[src/rtl/scroll_ctrl_pkg.sv]
// rtl/scroll_ctrl_pkg.sv - shared types and constants for the scrolling display controller
//
// Contents: character width, blank glyph code, controller state encoding,
// and a counter-width helper that never returns zero.

package scroll_ctrl_pkg;

  localparam int CHAR_W = 5;
  localparam logic [CHAR_W-1:0] BLANK_CHAR = 5'b10000;

  typedef logic [CHAR_W-1:0] char_t;

  typedef enum logic [2:0] {
    IDLE   = 3'd0,
    FETCH  = 3'd1,
    DRAIN  = 3'd2,
    COMMIT = 3'd3,
    SKIP   = 3'd4
  } state_t;

  // Width of a counter covering 0..div-1; a divider of 1 still needs one bit.
  function automatic int cnt_w(input int div);
    return (div > 1) ? $clog2(div) : 1;
  endfunction

endpackage

[src/rtl/scroll_wr_arbiter.sv]
// rtl/scroll_wr_arbiter.sv - 2-way round-robin write arbiter for the character buffer
//
// Ports:
//   clk, rst_n          clock, asynchronous active-low reset
//   en                  grants may only be issued while 1
//   cpu_req, cpu_data   CPU requester
//   rx_req, rx_data     CAN RX requester
//   cpu_gnt, rx_gnt     1-cycle grants (combinational, same cycle as wr)
//   wr, data            buffer write strobe and selected character (0 when idle)

module scroll_wr_arbiter
  import scroll_ctrl_pkg::*;
(
  input  logic  clk,
  input  logic  rst_n,
  input  logic  en,
  input  logic  cpu_req,
  input  char_t cpu_data,
  input  logic  rx_req,
  input  char_t rx_data,
  output logic  cpu_gnt,
  output logic  rx_gnt,
  output logic  wr,
  output char_t data
);

  // 0: CPU wins a tie, 1: RX wins a tie.
  logic rr_rx;

  always_comb begin
    cpu_gnt = 1'b0;
    rx_gnt  = 1'b0;
    if (en) begin
      if (cpu_req && (!rx_req || !rr_rx)) begin
        cpu_gnt = 1'b1;
      end else if (rx_req) begin
        rx_gnt = 1'b1;
      end
    end
    wr   = cpu_gnt | rx_gnt;
    data = rx_gnt ? rx_data : (cpu_gnt ? cpu_data : '0);
  end

  // The pointer hands priority to the other side after every grant.
  always_ff @(posedge clk or negedge rst_n) begin
    if (!rst_n) begin
      rr_rx <= 1'b0;
    end else if (cpu_gnt) begin
      rr_rx <= 1'b1;
    end else if (rx_gnt) begin
      rr_rx <= 1'b0;
    end
  end

endmodule

[src/rtl/scroll_display_ctrl.sv]
// rtl/scroll_display_ctrl.sv - frame fetch sequencer and write arbiter for the scrolling hex display
//
// Ports:
//   clk, rst_n                     clock, asynchronous active-low reset
//   enable                         gates the refresh counter (arbitration always runs)
//   cpu_wr_req/data, cpu_wr_gnt    CPU character writes
//   rx_wr_req/data, rx_wr_gnt      CAN RX character writes
//   clr_req, clr_ack               buffer clear handshake
//   buffer_clear/write/data        buffer write port
//   next_char, hex_char            buffer read port (hex_char valid cycle after next_char)
//   digits                         committed frame, digit 0 in bits [4:0]
//   frame_done                     high in the cycle the digits register is loaded
//   busy                           high whenever not IDLE
//   scroll_pause                   only with SCROLL_PAUSE_EN: freezes the scroll step

module scroll_display_ctrl
  import scroll_ctrl_pkg::*;
#(
  parameter int DIGITS      = 8,
  parameter int REFRESH_DIV = 50000,
  parameter int SCROLL_DIV  = 25
) (
  input  logic                     clk,
  input  logic                     rst_n,
  input  logic                     enable,
  input  logic                     cpu_wr_req,
  input  logic [CHAR_W-1:0]        cpu_wr_data,
  output logic                     cpu_wr_gnt,
  input  logic                     rx_wr_req,
  input  logic [CHAR_W-1:0]        rx_wr_data,
  output logic                     rx_wr_gnt,
  input  logic                     clr_req,
  output logic                     clr_ack,
  output logic                     buffer_clear,
  output logic                     buffer_write,
  output logic [CHAR_W-1:0]        buffer_data,
  output logic                     next_char,
  input  logic [CHAR_W-1:0]        hex_char,
`ifdef SCROLL_PAUSE_EN
  input  logic                     scroll_pause,
`endif
  output logic [DIGITS*CHAR_W-1:0] digits,
  output logic                     frame_done,
  output logic                     busy
);

  localparam int RW = cnt_w(REFRESH_DIV);
  localparam int FW = cnt_w(SCROLL_DIV);
  localparam int IW = cnt_w(DIGITS);

  localparam logic [RW-1:0] REFRESH_LAST = RW'(REFRESH_DIV - 1);
  localparam logic [FW-1:0] SCROLL_LAST  = FW'(SCROLL_DIV - 1);
  localparam logic [IW-1:0] DIGIT_LAST   = IW'(DIGITS - 1);

  state_t        state, next_state;
  logic [RW-1:0] refresh_cnt;
  logic          frame_due;
  logic [FW-1:0] frame_cnt;
  logic [IW-1:0] fetch_cnt;
  logic          cap_en;
  logic [IW-1:0] cap_idx;
  char_t         cap [DIGITS];

  logic          pause;
  logic          refresh_wrap;
  logic          start_frame;
  logic          clr_take;
  logic          wr_en;

`ifdef SCROLL_PAUSE_EN
  assign pause = scroll_pause;
`else
  assign pause = 1'b0;
`endif

  assign refresh_wrap = enable && (refresh_cnt == REFRESH_LAST);
  assign busy         = (state != IDLE);

  always_comb begin
    next_state   = state;
    next_char    = 1'b0;
    buffer_clear = 1'b0;
    clr_ack      = 1'b0;
    frame_done   = 1'b0;
    start_frame  = 1'b0;
    clr_take     = 1'b0;
    wr_en        = 1'b0;
    case (state)
      IDLE: begin
        if (clr_req) begin
          clr_take     = 1'b1;
          buffer_clear = 1'b1;
          clr_ack      = 1'b1;
        end else if (frame_due) begin
          start_frame = 1'b1;
          next_state  = FETCH;
        end else begin
          wr_en = 1'b1;
        end
      end
      FETCH: begin
        next_char = 1'b1;
        if (fetch_cnt == DIGIT_LAST) begin
          next_state = DRAIN;
        end
      end
      DRAIN: begin
        next_state = COMMIT;
      end
      COMMIT: begin
        frame_done = 1'b1;
        next_state = (!pause && (frame_cnt == SCROLL_LAST)) ? SKIP : IDLE;
      end
      SKIP: begin
        // Extra read with the result dropped: shifts the window one character.
        next_char  = 1'b1;
        next_state = IDLE;
      end
      default: next_state = IDLE;
    endcase
  end

  always_ff @(posedge clk or negedge rst_n) begin
    if (!rst_n) begin
      state       <= IDLE;
      refresh_cnt <= '0;
      frame_due   <= 1'b0;
      frame_cnt   <= '0;
      fetch_cnt   <= '0;
      cap_en      <= 1'b0;
      cap_idx     <= '0;
    end else begin
      state <= next_state;

      if (enable) begin
        refresh_cnt <= refresh_wrap ? '0 : refresh_cnt + RW'(1);
      end

      // A wrap wins over the clear so a due frame is never lost.
      if (refresh_wrap) begin
        frame_due <= 1'b1;
      end else if (start_frame) begin
        frame_due <= 1'b0;
      end

      if (clr_take) begin
        frame_cnt <= '0;
      end else if ((state == COMMIT) && !pause) begin
        frame_cnt <= (frame_cnt == SCROLL_LAST) ? '0 : frame_cnt + FW'(1);
      end

      fetch_cnt <= (state == FETCH && fetch_cnt != DIGIT_LAST) ? fetch_cnt + IW'(1) : '0;

      // Read data lags the pulse by one cycle, so remember which slot it belongs to.
      cap_en  <= (state == FETCH);
      cap_idx <= fetch_cnt;
    end
  end

  always_ff @(posedge clk or negedge rst_n) begin
    if (!rst_n) begin
      for (int i = 0; i < DIGITS; i++) begin
        cap[i] <= BLANK_CHAR;
      end
    end else if (cap_en) begin
      cap[cap_idx] <= hex_char;
    end
  end

  always_ff @(posedge clk or negedge rst_n) begin
    if (!rst_n) begin
      digits <= {DIGITS{BLANK_CHAR}};
    end else if (clr_take) begin
      digits <= {DIGITS{BLANK_CHAR}};
    end else if (state == COMMIT) begin
      for (int i = 0; i < DIGITS; i++) begin
        digits[i*CHAR_W +: CHAR_W] <= cap[i];
      end
    end
  end

  scroll_wr_arbiter u_arb (
    .clk      (clk),
    .rst_n    (rst_n),
    .en       (wr_en),
    .cpu_req  (cpu_wr_req),
    .cpu_data (cpu_wr_data),
    .rx_req   (rx_wr_req),
    .rx_data  (rx_wr_data),
    .cpu_gnt  (cpu_wr_gnt),
    .rx_gnt   (rx_wr_gnt),
    .wr       (buffer_write),
    .data     (buffer_data)
  );

endmodule

[config.mk]
export PLATFORM = asap7
export DESIGN_NAME = scroll_display_ctrl
export DESIGN_NICKNAME = d
export VERILOG_FILES = /design/src/rtl/scroll_ctrl_pkg.sv /design/src/rtl/scroll_wr_arbiter.sv /design/src/rtl/scroll_display_ctrl.sv
export SDC_FILE = /design/constraint.sdc
export NUM_CORES = 1
export LEC_CHECK = 0
export BUFFER_PORTS_ARGS = -buffer_cell BUFx3_ASAP7_75t_R
export CORE_MARGIN = 1
export CORE_UTILIZATION = 35
export CORNER = BC
export CTS_BUF_LIST = BUFx8_ASAP7_75t_R
export CTS_CLUSTER_DIAMETER = 25
export CTS_CLUSTER_SIZE = 30
export DETAILED_ROUTE_END_ITERATION = 12
export REMOVE_ABC_BUFFERS = 1
export SLEW_MARGIN = 5
export SYNTH_ARGS = -nofsm -noshare
export SYNTH_HDL_FRONTEND = slang
export SYNTH_SLANG_ARGS = --single-unit
[constraint.sdc]
# times in ps, capacitances in fF
create_clock -name clk -period 590 [get_ports clk]
set_clock_uncertainty 10 [all_clocks]
set_input_delay 147.5 -clock clk [delete_from_list [all_inputs] [get_ports clk]]
set_output_delay 147.5 -clock clk [all_outputs]
set_load 1 [all_outputs]
# [After elaboration in Yosys (flattened, before gate mapping)]
# Index checks and enable logic that the tools add are counted.
# Widths: inputs -> output; s select.
[classes] n_addsub=3 reduce_logical=14 n_shift=0 order_cmp=2 div_mod_pow=0 eq_ne=11 bitwise=2 mul=0 mux=36
[op_table] op="$mux 40" count=2
[op_table] op="$bwmux 40" count=1
[op_table] op="$mux 5" count=6
[op_table] op="$mux 1" count=19
[op_table] op="$add 16x1->16 const B" count=1
[op_table] op="$eq 16x16->1 const B" count=1
[op_table] op="$mux 16" count=1
[op_table] op="$demux 5 s3" count=1
[op_table] op="$mux 3" count=5
[op_table] op="$pmux 3 s4" count=1
[op_table] op="$eq 3x2->1 const B" count=2
[op_table] op="$eq 3x3->1 const B" count=2
[op_table] op="$ne 2x2->1 const B" count=3
[op_table] op="$reduce_bool 2->1" count=3
[op_table] op="$add 5x1->5 const B" count=1
[op_table] op="$eq 5x5->1 const B" count=1
[op_table] op="$ge 4x4->1 const B" count=1
[op_table] op="$logic_and 1x1->1" count=4
[op_table] op="$lt 4x1->1 const B" count=1
[op_table] op="$not 3->4" count=1
[op_table] op="$add 3x1->3 const B" count=1
[op_table] op="$eq 3x1->1 const B" count=1
[op_table] op="$logic_not 3->1" count=1
[op_table] op="$ne 3x3->1 const B" count=1
[op_table] op="6 further kinds" count=7
[word_totals] output_inout_bits=53 mem_bits_ro=0 regBits=113 mem_bits_rw=0 latchBits=0 wordCells=85 inputBits=21 memories=0

# [Logic depth before layout (Yosys ltp)]
# Gate-level depths: netlist (run 1).
[depth] depth_word=7 mapped_depth=7 mapped_depth_nobuf=5

# [Modules after synthesis]
# Synthesis (run 1) repeated with hierarchy kept, for this count alone.
[unflattened] cells_unflattened=493 area_unflattened_um2=76.283
[modules_own_cells] module="scroll_display_ctrl" area_per_inst_um2=73.891 instances=1 seq_area_each_um2=42.457 cells_each=471
[modules_own_cells] module="scroll_wr_arbiter" area_per_inst_um2=2.391 instances=1 seq_area_each_um2=0.379 cells_each=22

# [Worst setup path after synthesis (run 1)]
# Ideal clock, no wire load.
[synth_timing] path_kind="input -> output" from="input port clr_req" to="output port buffer_data[0]" setup_slack_ps=204.6 required_time_ps=432.5 stages=5 t_arrival_ps=227.9 path_buffers=1 cell_sequence="INVx1 -> AND3x1 -> OA211x2 -> BUFx3 -> AO22x2"
[synth_between] elab_chain_cells=5 elab_cells_between_ends=6 cone_classes="mux (6)"
[synth_rtl] element="from (decl)" line="scroll_display_ctrl.sv:32" rtl="input logic clr_req,"
[synth_rtl] element="$mux 1" line="scroll_display_ctrl.sv:90" rtl="if (clr_req) begin"
[synth_rtl] element="$mux 1" line="scroll_display_ctrl.sv:88" rtl="case (state)"
[synth_rtl] element="$mux 1" line="scroll_wr_arbiter.sv:33" rtl="if (en) begin"
[synth_rtl] element="named net cpu_wr_gnt" line="scroll_display_ctrl.sv:28" rtl="output logic cpu_wr_gnt,"
[synth_rtl] element="$mux 5 (2 in a row)" line="scroll_wr_arbiter.sv:41" rtl="data = rx_gnt ? rx_data : (cpu_gnt ? cpu_data : '0);"
[synth_rtl] element="to (decl)" line="scroll_display_ctrl.sv:36" rtl="output logic [CHAR_W-1:0] buffer_data,"
# The timed path passes the listed nets, and every way through them passes these cells.

# [Final worst setup path (run 1)]
[layout_timing] from="input port clr_req" to="output port clr_ack"
[layout_between] elab_chain_cells=2
[layout_rtl] element="$mux 1" line="scroll_display_ctrl.sv:90"
[layout_rtl] element="$mux 1" line="scroll_display_ctrl.sv:88"
[layout_rtl] element="to (decl)" line="scroll_display_ctrl.sv:33" rtl="output logic clr_ack,"
# No other way between the ends.

==> flow_metrics.env, run 1 <==
export IMPL_synth_cells=481
export IMPL_maxCapViolCount=0
export IMPL_crit_family="buffers and inverters"
export IMPL_regArea_um2=42.8
export IMPL_port_buffers=73
export IMPL_post_route_period_util_pct=70.6
export IMPL_maxSlewHeadroom_pct=54.6
export IMPL_dr_wl_m4_um=115
export IMPL_crit_fanout=37
export IMPL_wl_per_cell_um=1.76
export IMPL_power_uw=739
export IMPL_clockBufferDepth=2
export IMPL_grt_max_degree=57
export IMPL_dr_pass1_iters=3
export IMPL_nets=686
export IMPL_cp_common_cell="BUFx3"
export IMPL_crit_path_end_kind="output pin"
export IMPL_yosys_warnings=1
export IMPL_num_antenna_cells=0
export IMPL_yosysTopAreaCell="DFFASRHQNx1"
export IMPL_worst_path_largest_cell_delay_ps=31
export IMPL_ios=74
export IMPL_grt_remaining_overflow=0
export IMPL_cts_inserted_buffers=17
export IMPL_cts_root_buf="BUFx8"
export IMPL_initialDrtViolationCount=104
export IMPL_synth_top_area_share_pct=56.8
export IMPL_finalSetupTns_ps=0
export IMPL_dr_wl_m3_um=662
export IMPL_coreArea_um2=213
export IMPL_required_ps=433
export IMPL_die_width_um=16.7
export IMPL_synth_seq_area_share_pct=56.8
export IMPL_ys_ff_latch=113
export IMPL_cp_arrival_ps=259
export IMPL_grt_pass1_wl_mm=2.26
export IMPL_yosysUniqueCellTypes=29
export IMPL_drive_gt1_share_pct=26.7
export IMPL_fin_cells=785
export IMPL_ctsHoldBuffers=0
export IMPL_ys_flop_type="DFFASRHQNx1"
export IMPL_final_max_slew_viol_count=0
export IMPL_synth_area_leaders="DFFASRHQNx1 (57%), NAND2x1 (7.4%), OA211x2 (5.3%)"
export IMPL_critPathSlowestCell="BUFx3"
export IMPL_die_y_um=16.7
export IMPL_grt_pass1_vias=4591
export IMPL_area_growth_pct=22.7
export IMPL_cts_tree="built"
export IMPL_outcome="finished, final reports clean"
export IMPL_row_count=54
export IMPL_setup_viol=0
export IMPL_postCtsSetupRepairBufs=0
export IMPL_p_per_area_nw_per_um2=7980
export IMPL_postSynth_asyncResetShare_pct=100
export IMPL_crit_buf_inv=4
export IMPL_post_cts_resized=0
export IMPL_path_clk_slew_ps=10
export IMPL_vdd_drop_max_v=0.00227
export IMPL_track_usage_pct=6.25
export IMPL_multi_input_area_um2=27.5
export IMPL_avgViaCountPerCell=6.17
export IMPL_rsz0062_at_grt="false"
export IMPL_cts_sinks=113
export IMPL_via_count=4840
export IMPL_cts_htree_levels=4
export IMPL_dpl_hpwl_um=937
export IMPL_fillers=1099
export IMPL_drc=0
export IMPL_m2_length_um=559
export IMPL_dp_cells=754
export IMPL_final_hold_violation_count=0
export IMPL_worst_pin_slew_ps=145
export IMPL_place_gp_congestion=0.575
export IMPL_syn_area_per_cell_um2=0.157
export IMPL_fin_crit_ps=416
export IMPL_cp_cell_sequence="BUFx3, NAND2x1, BUFx3, INVx2, BUFx3"
export IMPL_die_area_um2=278
export IMPL_routed_wl_mm=1.38
export IMPL_leakage_nw=46.8
export IMPL_antenna_left=0
export IMPL_hp_class="flop to flop"
export IMPL_synthesis_area_um2=75.4
export IMPL_mostFrequentLayoutCells="DFFASRHQNx1 (113), TIEHIx1 (113), BUFx3 (76), INVx1 (66), NAND2x1 (64)"
export IMPL_start_util_pct=35.3
export IMPL_critPathKind="primary input to output pin"
export IMPL_startpoint_type="primary input"
export IMPL_clk_latency_ps=46
export IMPL_fmax_ghz=2.40
power by group:
part           leakage (nW)  internal, mW  switching (mW)
sequential             12.0         0.255          0.0457
combinational          31.4        0.0864          0.0769
clock                  3.47         0.164           0.110
total                  46.8         0.506           0.232
flip-flops by register name, summed over array words and instances, names as in the netlist:
register,cells
cap_en,1
frame_due,1
cap,40
frame_cnt,5
state,3
refresh_cnt,16
u_arb.rr_rx,1
digits,40
cap_idx,3
fetch_cnt,3
routing by layer:
metal	GRT usage [%]	share of wire, %	up-vias
M4	2.51	8.3	42
M1	-	-	1835
M3	12.0	48	219
M7	0	0	-
M5	2.27	3.0	0
M6	0	0	0
M2	14.1	41	2744
through the flow:
stage          setup WS (ps)  instance area [um2]  hold WS, ps  util (%)
2_1_floorplan            202                 78.2         25.0         -
3_3_place_gp             178                 88.0         26.4      41.3
3_5_place_dp             175                 88.3         26.9      41.4
4_1_cts                  174                 92.6         24.7      43.4
5_1_grt                  167                 92.6         27.1      43.4
6_report                 174                 92.6         25.4      43.4
path summary, 6_finish.rpt:
kind | start | to | cells past startpoint | slack (ps)
min | fetch_cnt[2] | cap_idx[2] | 1 | 25
min in group asynchronous | rst_n | digits[33] | 1 | 109
min reg2reg | fetch_cnt[2] | cap_idx[2] | 1 | 25
max reg2reg | state[2] | digits[27] | 5 | 264
max in group asynchronous | rst_n | cap[4] | 2 | 361
max | clr_req | clr_ack | 5 | 174
area by class of cell:
| type | count | area share (%) |
|---|---|---|
| clock buffers | 21 | 3.97 |
| clock inverters | 10 | 0.583 |
| well taps | 108 | 3.40 |
| repair buffers | 77 | 7.53 |
| inverters | 65 | 3.18 |
| tie cells | 113 | 5.34 |
| multi-input cells | 278 | 29.7 |
| flip-flops and latches | 113 | 46.3 |
cell usage after synthesis, types with 2 or more instances:
master,n
INVx1,62
AO22x2,5
NOR2x1,36
NAND2x1,64
OR4x2,2
BUFx3,3
XNOR2x2,2
OA21x2,14
OR2x2,4
AO21x1,43
OR4x1,11
BUFx6f,4
OR5x1,6
XOR2x2,5
OAI21x1,8
BUFx2,17
AND2x2,7
XNOR2x1,4
AND3x1,17
OA211x2,34
DFFASRHQNx1,113
OR3x1,12
INVx4,2
cell families (layout without fill, tap and decap cells):
group	count (synthesis)	count (layout)	share of synthesized area [%]
other	1	113	0.0580
buffers and inverters	89	173	6.67
AOI/OAI and AO/OA	106	106	14.7
DFF	113	113	56.8
and+or+nand+nor	161	161	19.4
xor gates and xnor gates	11	11	2.42
Power figures use the tool's default switching activity.
==> run 2, diff against run 1 <==
ABC_AREA = 1   (was default)
clock period = 410 ps   (was 590 ps; I/O delays follow)
==> flow_metrics.env, run 2 <==
export IMPL_synth_cells=505
export IMPL_nets=711
export IMPL_yosys_warnings=1
export IMPL_finalSetupTns_ps=0
export IMPL_r2r_setup_slack_ps=164
export IMPL_cts_tree="built"
export IMPL_outcome="finished, final reports clean"
export IMPL_post_route_period_util_pct=78.1
export IMPL_worst_pin_slew_ps=195
export IMPL_start_util_pct=35.5
export IMPL_critPathKind="flop to output pin"
export IMPL_post_cts_resized=0
export IMPL_ys_ff_latch=113
export IMPL_ys_flop_type="DFFASRHQNx1"
export IMPL_dr_wl_m3_um=690
export IMPL_routed_wl_mm=1.42
export IMPL_yosysUniqueCellTypes=33
export IMPL_synth_area_leaders="DFFASRHQNx1 (55%), NOR2x1 (8.1%), OAI22x1 (6.9%)"
export IMPL_fin_crit_ps=320
export IMPL_antenna_left=0
export IMPL_rsz0062_at_grt="false"
export IMPL_m2_length_um=552
export IMPL_port_buffers=73
export IMPL_synthTopCellsByCount="DFFASRHQNx1 (113), INVx1 (88), NOR2x1 (73)"
export IMPL_wl_per_cell_um=1.74
export IMPL_area_growth_pct=21.6
export IMPL_ctsHoldBuffers=0
export IMPL_postSynth_asyncResetShare_pct=100
export IMPL_cts_sinks=113
export IMPL_path_clk_slew_ps=12
export IMPL_cp_arrival_ps=208
export IMPL_final_hold_violation_count=0
export IMPL_crit_path_end_kind="output pin"
export IMPL_grt_max_degree=75
export IMPL_clockBufferDepth=2
export IMPL_required_ps=298
export IMPL_dr_pass1_iters=3
export IMPL_num_antenna_cells=0
export IMPL_postLayoutCoreUtil_pct=43.1
export IMPL_dr_wl_m4_um=146
export IMPL_vdd_drop_max_v=0.00520
export IMPL_synthesis_area_um2=78.5
export IMPL_dpl_instance_area_um2=91.0
export IMPL_power_mw=1.77
export IMPL_dpl_hpwl_um=997
export IMPL_die_y_um=17.0
export IMPL_coreArea_um2=221
export IMPL_die_area_um2=288
export IMPL_cts_htree_levels=4
export IMPL_maxSlewHeadroom_pct=38.9
export IMPL_grt_pass1_vias=4787
export IMPL_drc=0
export IMPL_die_width_um=17.0
export IMPL_yosysTopAreaCell="DFFASRHQNx1"
export IMPL_syn_area_per_cell_um2=0.155
export IMPL_grt_remaining_overflow=0
export IMPL_hp_class="flop to flop"
export IMPL_synth_seq_area_share_pct=54.6
export IMPL_cts_inserted_buffers=17
export IMPL_setup_viol=0
export IMPL_clk_latency_ps=48
export IMPL_track_usage_pct=6.36
export IMPL_startpoint_type="flop"
export IMPL_place_gp_congestion=0.556
export IMPL_top_regs="cap x40, digits x40, refresh_cnt x16"
export IMPL_leakage_nw=43.0
export IMPL_initialDrtViolationCount=109
export IMPL_grt_pass1_wl_mm=2.37
export IMPL_mostFrequentLayoutCells="DFFASRHQNx1 (113), TIEHIx1 (113), INVx1 (88), BUFx3 (75), NOR2x1 (73)"
export IMPL_via_count=4929
export IMPL_crit_fanout=8
export IMPL_hold_slack_ps=23.7
export IMPL_yosysMostFrequentCell="DFFASRHQNx1"
export IMPL_design_area_um2=95.5
export IMPL_final_max_slew_viol_count=0
export IMPL_synth_top_area_share_pct=54.6
export IMPL_avgViaCountPerCell=6.06
export IMPL_maxCapViolCount=0
export IMPL_cts_root_buf="BUFx8"
export IMPL_ios=74
export IMPL_p_per_area_nw_per_um2=18600
export IMPL_drive_gt1_share_pct=23.0
export IMPL_postCtsSetupRepairBufs=0
export IMPL_row_count=55
export IMPL_fmax_ghz=3.12
-- run 2: cell count changes after synthesis, sizes merged, moves of 6 or more --
cell / before / now
NAND2: 64 / 29
OA21: 14 / 6
AO21: 43 / 64
OR4: 13 / 0
NOR2: 36 / 76
OAI22: 0 / 37
OA211: 34 / 0
INV: 65 / 93
OR5: 6 / 0
NOR3: 0 / 7
AO22: 6 / 0
OR3: 12 / 0
-- run 2: final cells by class --
| type | instances | area, um2 |
|---|---|---|
| inverter | 93 | 4.16 |
| tap | 110 | 3.21 |
| multi-input combinational | 276 | 29.1 |
| clock buffer | 17 | 2.97 |
| sequential | 113 | 42.8 |
| tie | 113 | 4.94 |
| clock inverter | 15 | 1.52 |
| timing repair buffer | 76 | 6.71 |
| fill | 1098 | 126 |
-- run 2: power by group --
group          internal [mW]  switching, mW  total (mW)
clock network          0.209          0.192       0.401
logic                  0.322          0.327       0.649
registers              0.579          0.143       0.722
total                   1.11          0.662        1.77
-- run 2: worst paths after layout --
path	startpoint	to	depth (start not counted)
max in group asynchronous	rst_n	refresh_cnt[7]	2
min reg2reg	fetch_cnt[1]	cap_idx[1]	1
min	fetch_cnt[1]	cap_idx[1]	1
min in group asynchronous	rst_n	digits[30]	1
max reg2reg	state[1]	digits[0]	5
max	state[1]	buffer_write	5
-- run 2: critical path: stages (launching register included) --
cell and delay [ps]:
DFFASRHQNx1 57, AND3x1 31, AND3x4 26, NAND2x2 16, NAND2x1 14, BUFx3 14
-- run 2: logic make-up (layout without fill, tap and decap cells) --
group	after synthesis	in the layout	share of synthesized area, %
buffers and inverters	115	201	8.25
AND/OR/NAND/NOR	149	149	18.4
other	1	113	0.0557
AO/OA/AOI/OAI	114	114	16.1
flip-flops	113	113	54.6
XOR/XNOR	13	13	2.68
-- run 2: layer usage --
layer,GRT usage (%),share of wire (%),vias to the layer above
M1,-,-,1849
M2,14.7,39,2794
M3,12.3,49,256
M4,2.85,10,30
M5,1.42,1.8,0
M6,0,0,0
M7,0,0,-
-- run 2: stage by stage --
step	instances	setup slack [ps]
after detailed placement	781	92.7
after global routing	813	83.4
after CTS	813	88.4
after global placement	781	95.2
after floorplan	595	126
final	813	89.9
==> run 3, diff against run 2 <==
clock period = 259 ps   (was 410 ps; I/O delays follow)
==> flow_metrics.env, run 3 (synthesis gave the netlist of run 2 again) <==
export IMPL_vdd_drop_max_v=0.00892
export IMPL_leakage_nw=44.4
export IMPL_top_regs="cap x40, digits x40, refresh_cnt x16"
export IMPL_die_width_um=17.0
export IMPL_cts_inserted_buffers=17
export IMPL_ios=74
export IMPL_cts_root_buf="BUFx8"
export IMPL_critPathKind="flop to output pin"
export IMPL_rr_startpoint="state[0]"
export IMPL_final_max_slew_viol_count=0
export IMPL_startpoint_type="flop"
export IMPL_cts_htree_levels=4
export IMPL_initialDrtViolationCount=78
export IMPL_p_seq_share_pct=40.0
export IMPL_setup_viol=6
export IMPL_p_sw_share_pct=36.6
export IMPL_hp_class="primary input to asynchronous set/reset pin"
export IMPL_fmax_ghz=3.84
export IMPL_coreArea_um2=221
export IMPL_critPathLaunch="state[1]"
export IMPL_grt_max_degree=39
export IMPL_start_util_pct=35.5
export IMPL_dpl_instance_area_um2=91.7
export IMPL_postLayoutCoreUtil_pct=43.6
export IMPL_cts_tree="built"
export IMPL_dr_pass1_iters=3
export IMPL_antenna_left=0
export IMPL_fin_cells=825
export IMPL_finalSetupTns_ps=-6.92
export IMPL_dpl_worst_slack_ps=16.8
export IMPL_maxSlewHeadroom_pct=70.3
export IMPL_worst_pin_slew_ps=95.0
export IMPL_crit_path_end_kind="output pin"
export IMPL_outcome="complete, but fails checks"
export IMPL_wl_per_cell_um=1.74
export IMPL_clockBufferDepth=2
export IMPL_power_switching_mw=1.04
export IMPL_place_gp_congestion=0.552
export IMPL_grt_pass1_vias=4689
export IMPL_crit_fanout=7
export IMPL_dp_cells=788
export IMPL_num_antenna_cells=0
export IMPL_area_growth_pct=23.0
export IMPL_violations="negative setup slack"
export IMPL_p_per_area_nw_per_um2=29500
export IMPL_p_comb_share_pct=37.4
export IMPL_dpl_hpwl_mm=1.04
export IMPL_clkPwrFrac_pct=22.6
export IMPL_final_hold_violation_count=0
export IMPL_routed_wl_mm=1.43
export IMPL_cp_arrival_ps=186
export IMPL_worstReg2RegEnd="digits[2]"
export IMPL_path_clk_slew_ps=12
export IMPL_drc=0
export IMPL_r2r_setup_slack_ps=41
export IMPL_row_count=55
export IMPL_power_mw=2.85
export IMPL_m2_length_um=564
export IMPL_grt_remaining_overflow=0
export IMPL_cp_endpoint="buffer_data[4]"
export IMPL_mostFrequentLayoutCells="DFFASRHQNx1 (113), TIEHIx1 (113), INVx1 (89), BUFx3 (85), NOR2x1 (73)"
export IMPL_avgViaCountPerCell=6.00
export IMPL_maxCapViolCount=0
export IMPL_port_buffers=73
export IMPL_clk_latency_ps=47
export IMPL_drive_gt1_share_pct=24.3
export IMPL_nets=723
export IMPL_via_count=4952
export IMPL_rsz0062_at_grt="true"
export IMPL_track_usage_pct=6.34
export IMPL_cp_cell_sequence="AND3x2, AND3x4, NAND2x2, OAI22x1, BUFx3"
export IMPL_critPathSlowestCell="DFFASRHQNx1"
export IMPL_worst_path_largest_cell_delay_ps=43
export IMPL_cts_sinks=113
export IMPL_die_area_um2=288
export IMPL_setup_ws_ps=-1.49
export IMPL_dr_wl_m4_um=142
export IMPL_dr_wl_m3_um=704
export IMPL_p_int_mw=1.81
export IMPL_reg2reg_depth=6
export IMPL_design_area_um2=96.5
export IMPL_hold_slack_ps=12.2
export IMPL_post_route_period_util_pct=101
export IMPL_grt_pass1_wl_mm=2.33
export IMPL_die_y_um=17.0
export IMPL_fin_crit_ps=260
export IMPL_required_ps=184
[run 3: changes by cell type in the layout (fill, tap and decap cells not counted), sizes merged]
cell,before,now
BUF,93,107
CKINVDC,1,0
INV,107,106
[run 3: area by class of cell]
type	instances	area (um2)
tie cells	113	4.94
clock inverters	13	1.06
fillers	1063	125
repair buffers	88	7.87
clock buffers	19	3.32
flip-flops and latches	113	42.8
inverters	93	4.16
multi-input cells	276	29.1
well taps	110	3.21
[run 3: how the worst min path moves through the flow]
stage	endpoint	slack (ps)	start	cells after the start
2_1_floorplan	cap_idx[2]	26	fetch_cnt[2]	1
3_3_place_gp	cap_idx[1]	27	fetch_cnt[1]	1
3_5_place_dp	cap_idx[2]	27	fetch_cnt[2]	1
4_1_cts	digits[37]	15	rst_n	1
5_1_grt	digits[35]	13	rst_n	1
6_report	digits[35]	12	rst_n	1
[run 3: what timing repair did]
action                     4_1_cts  5_1_grt
resized for setup                1        0
hold buffers                     0        0
pin swaps                        2        0
setup buffers                    2        3
setup endpoints to repair        8       10
[run 3: critical path, delay by kind of cell, from the launching register on]
family | cells | cell delay [ps]
AO/OA/AOI/OAI | 1 | 14
buffers and inverters | 1 | 15
flip-flops | 1 | 43
AND/OR/NAND/NOR | 3 | 65
[run 3: per-layer routing]
metal	track usage, %	vias up	part of all wire, %
M1	-	1872	-
M7	0	-	0
M4	3.07	34	9.9
M5	1.37	0	1.5
M3	12.1	255	49
M2	14.7	2791	39
M6	0	0	0
[run 3: power by group through the flow]
stage	Sequential [mW]	Combinational, mW	Clock, mW
CTS	1.14	1.06	0.656
detailed placement	1.15	1.05	0
global placement	1.15	1.04	0
finish	1.14	1.07	0.645
global route	1.15	1.12	0.681
floorplan	1.13	0.772	0
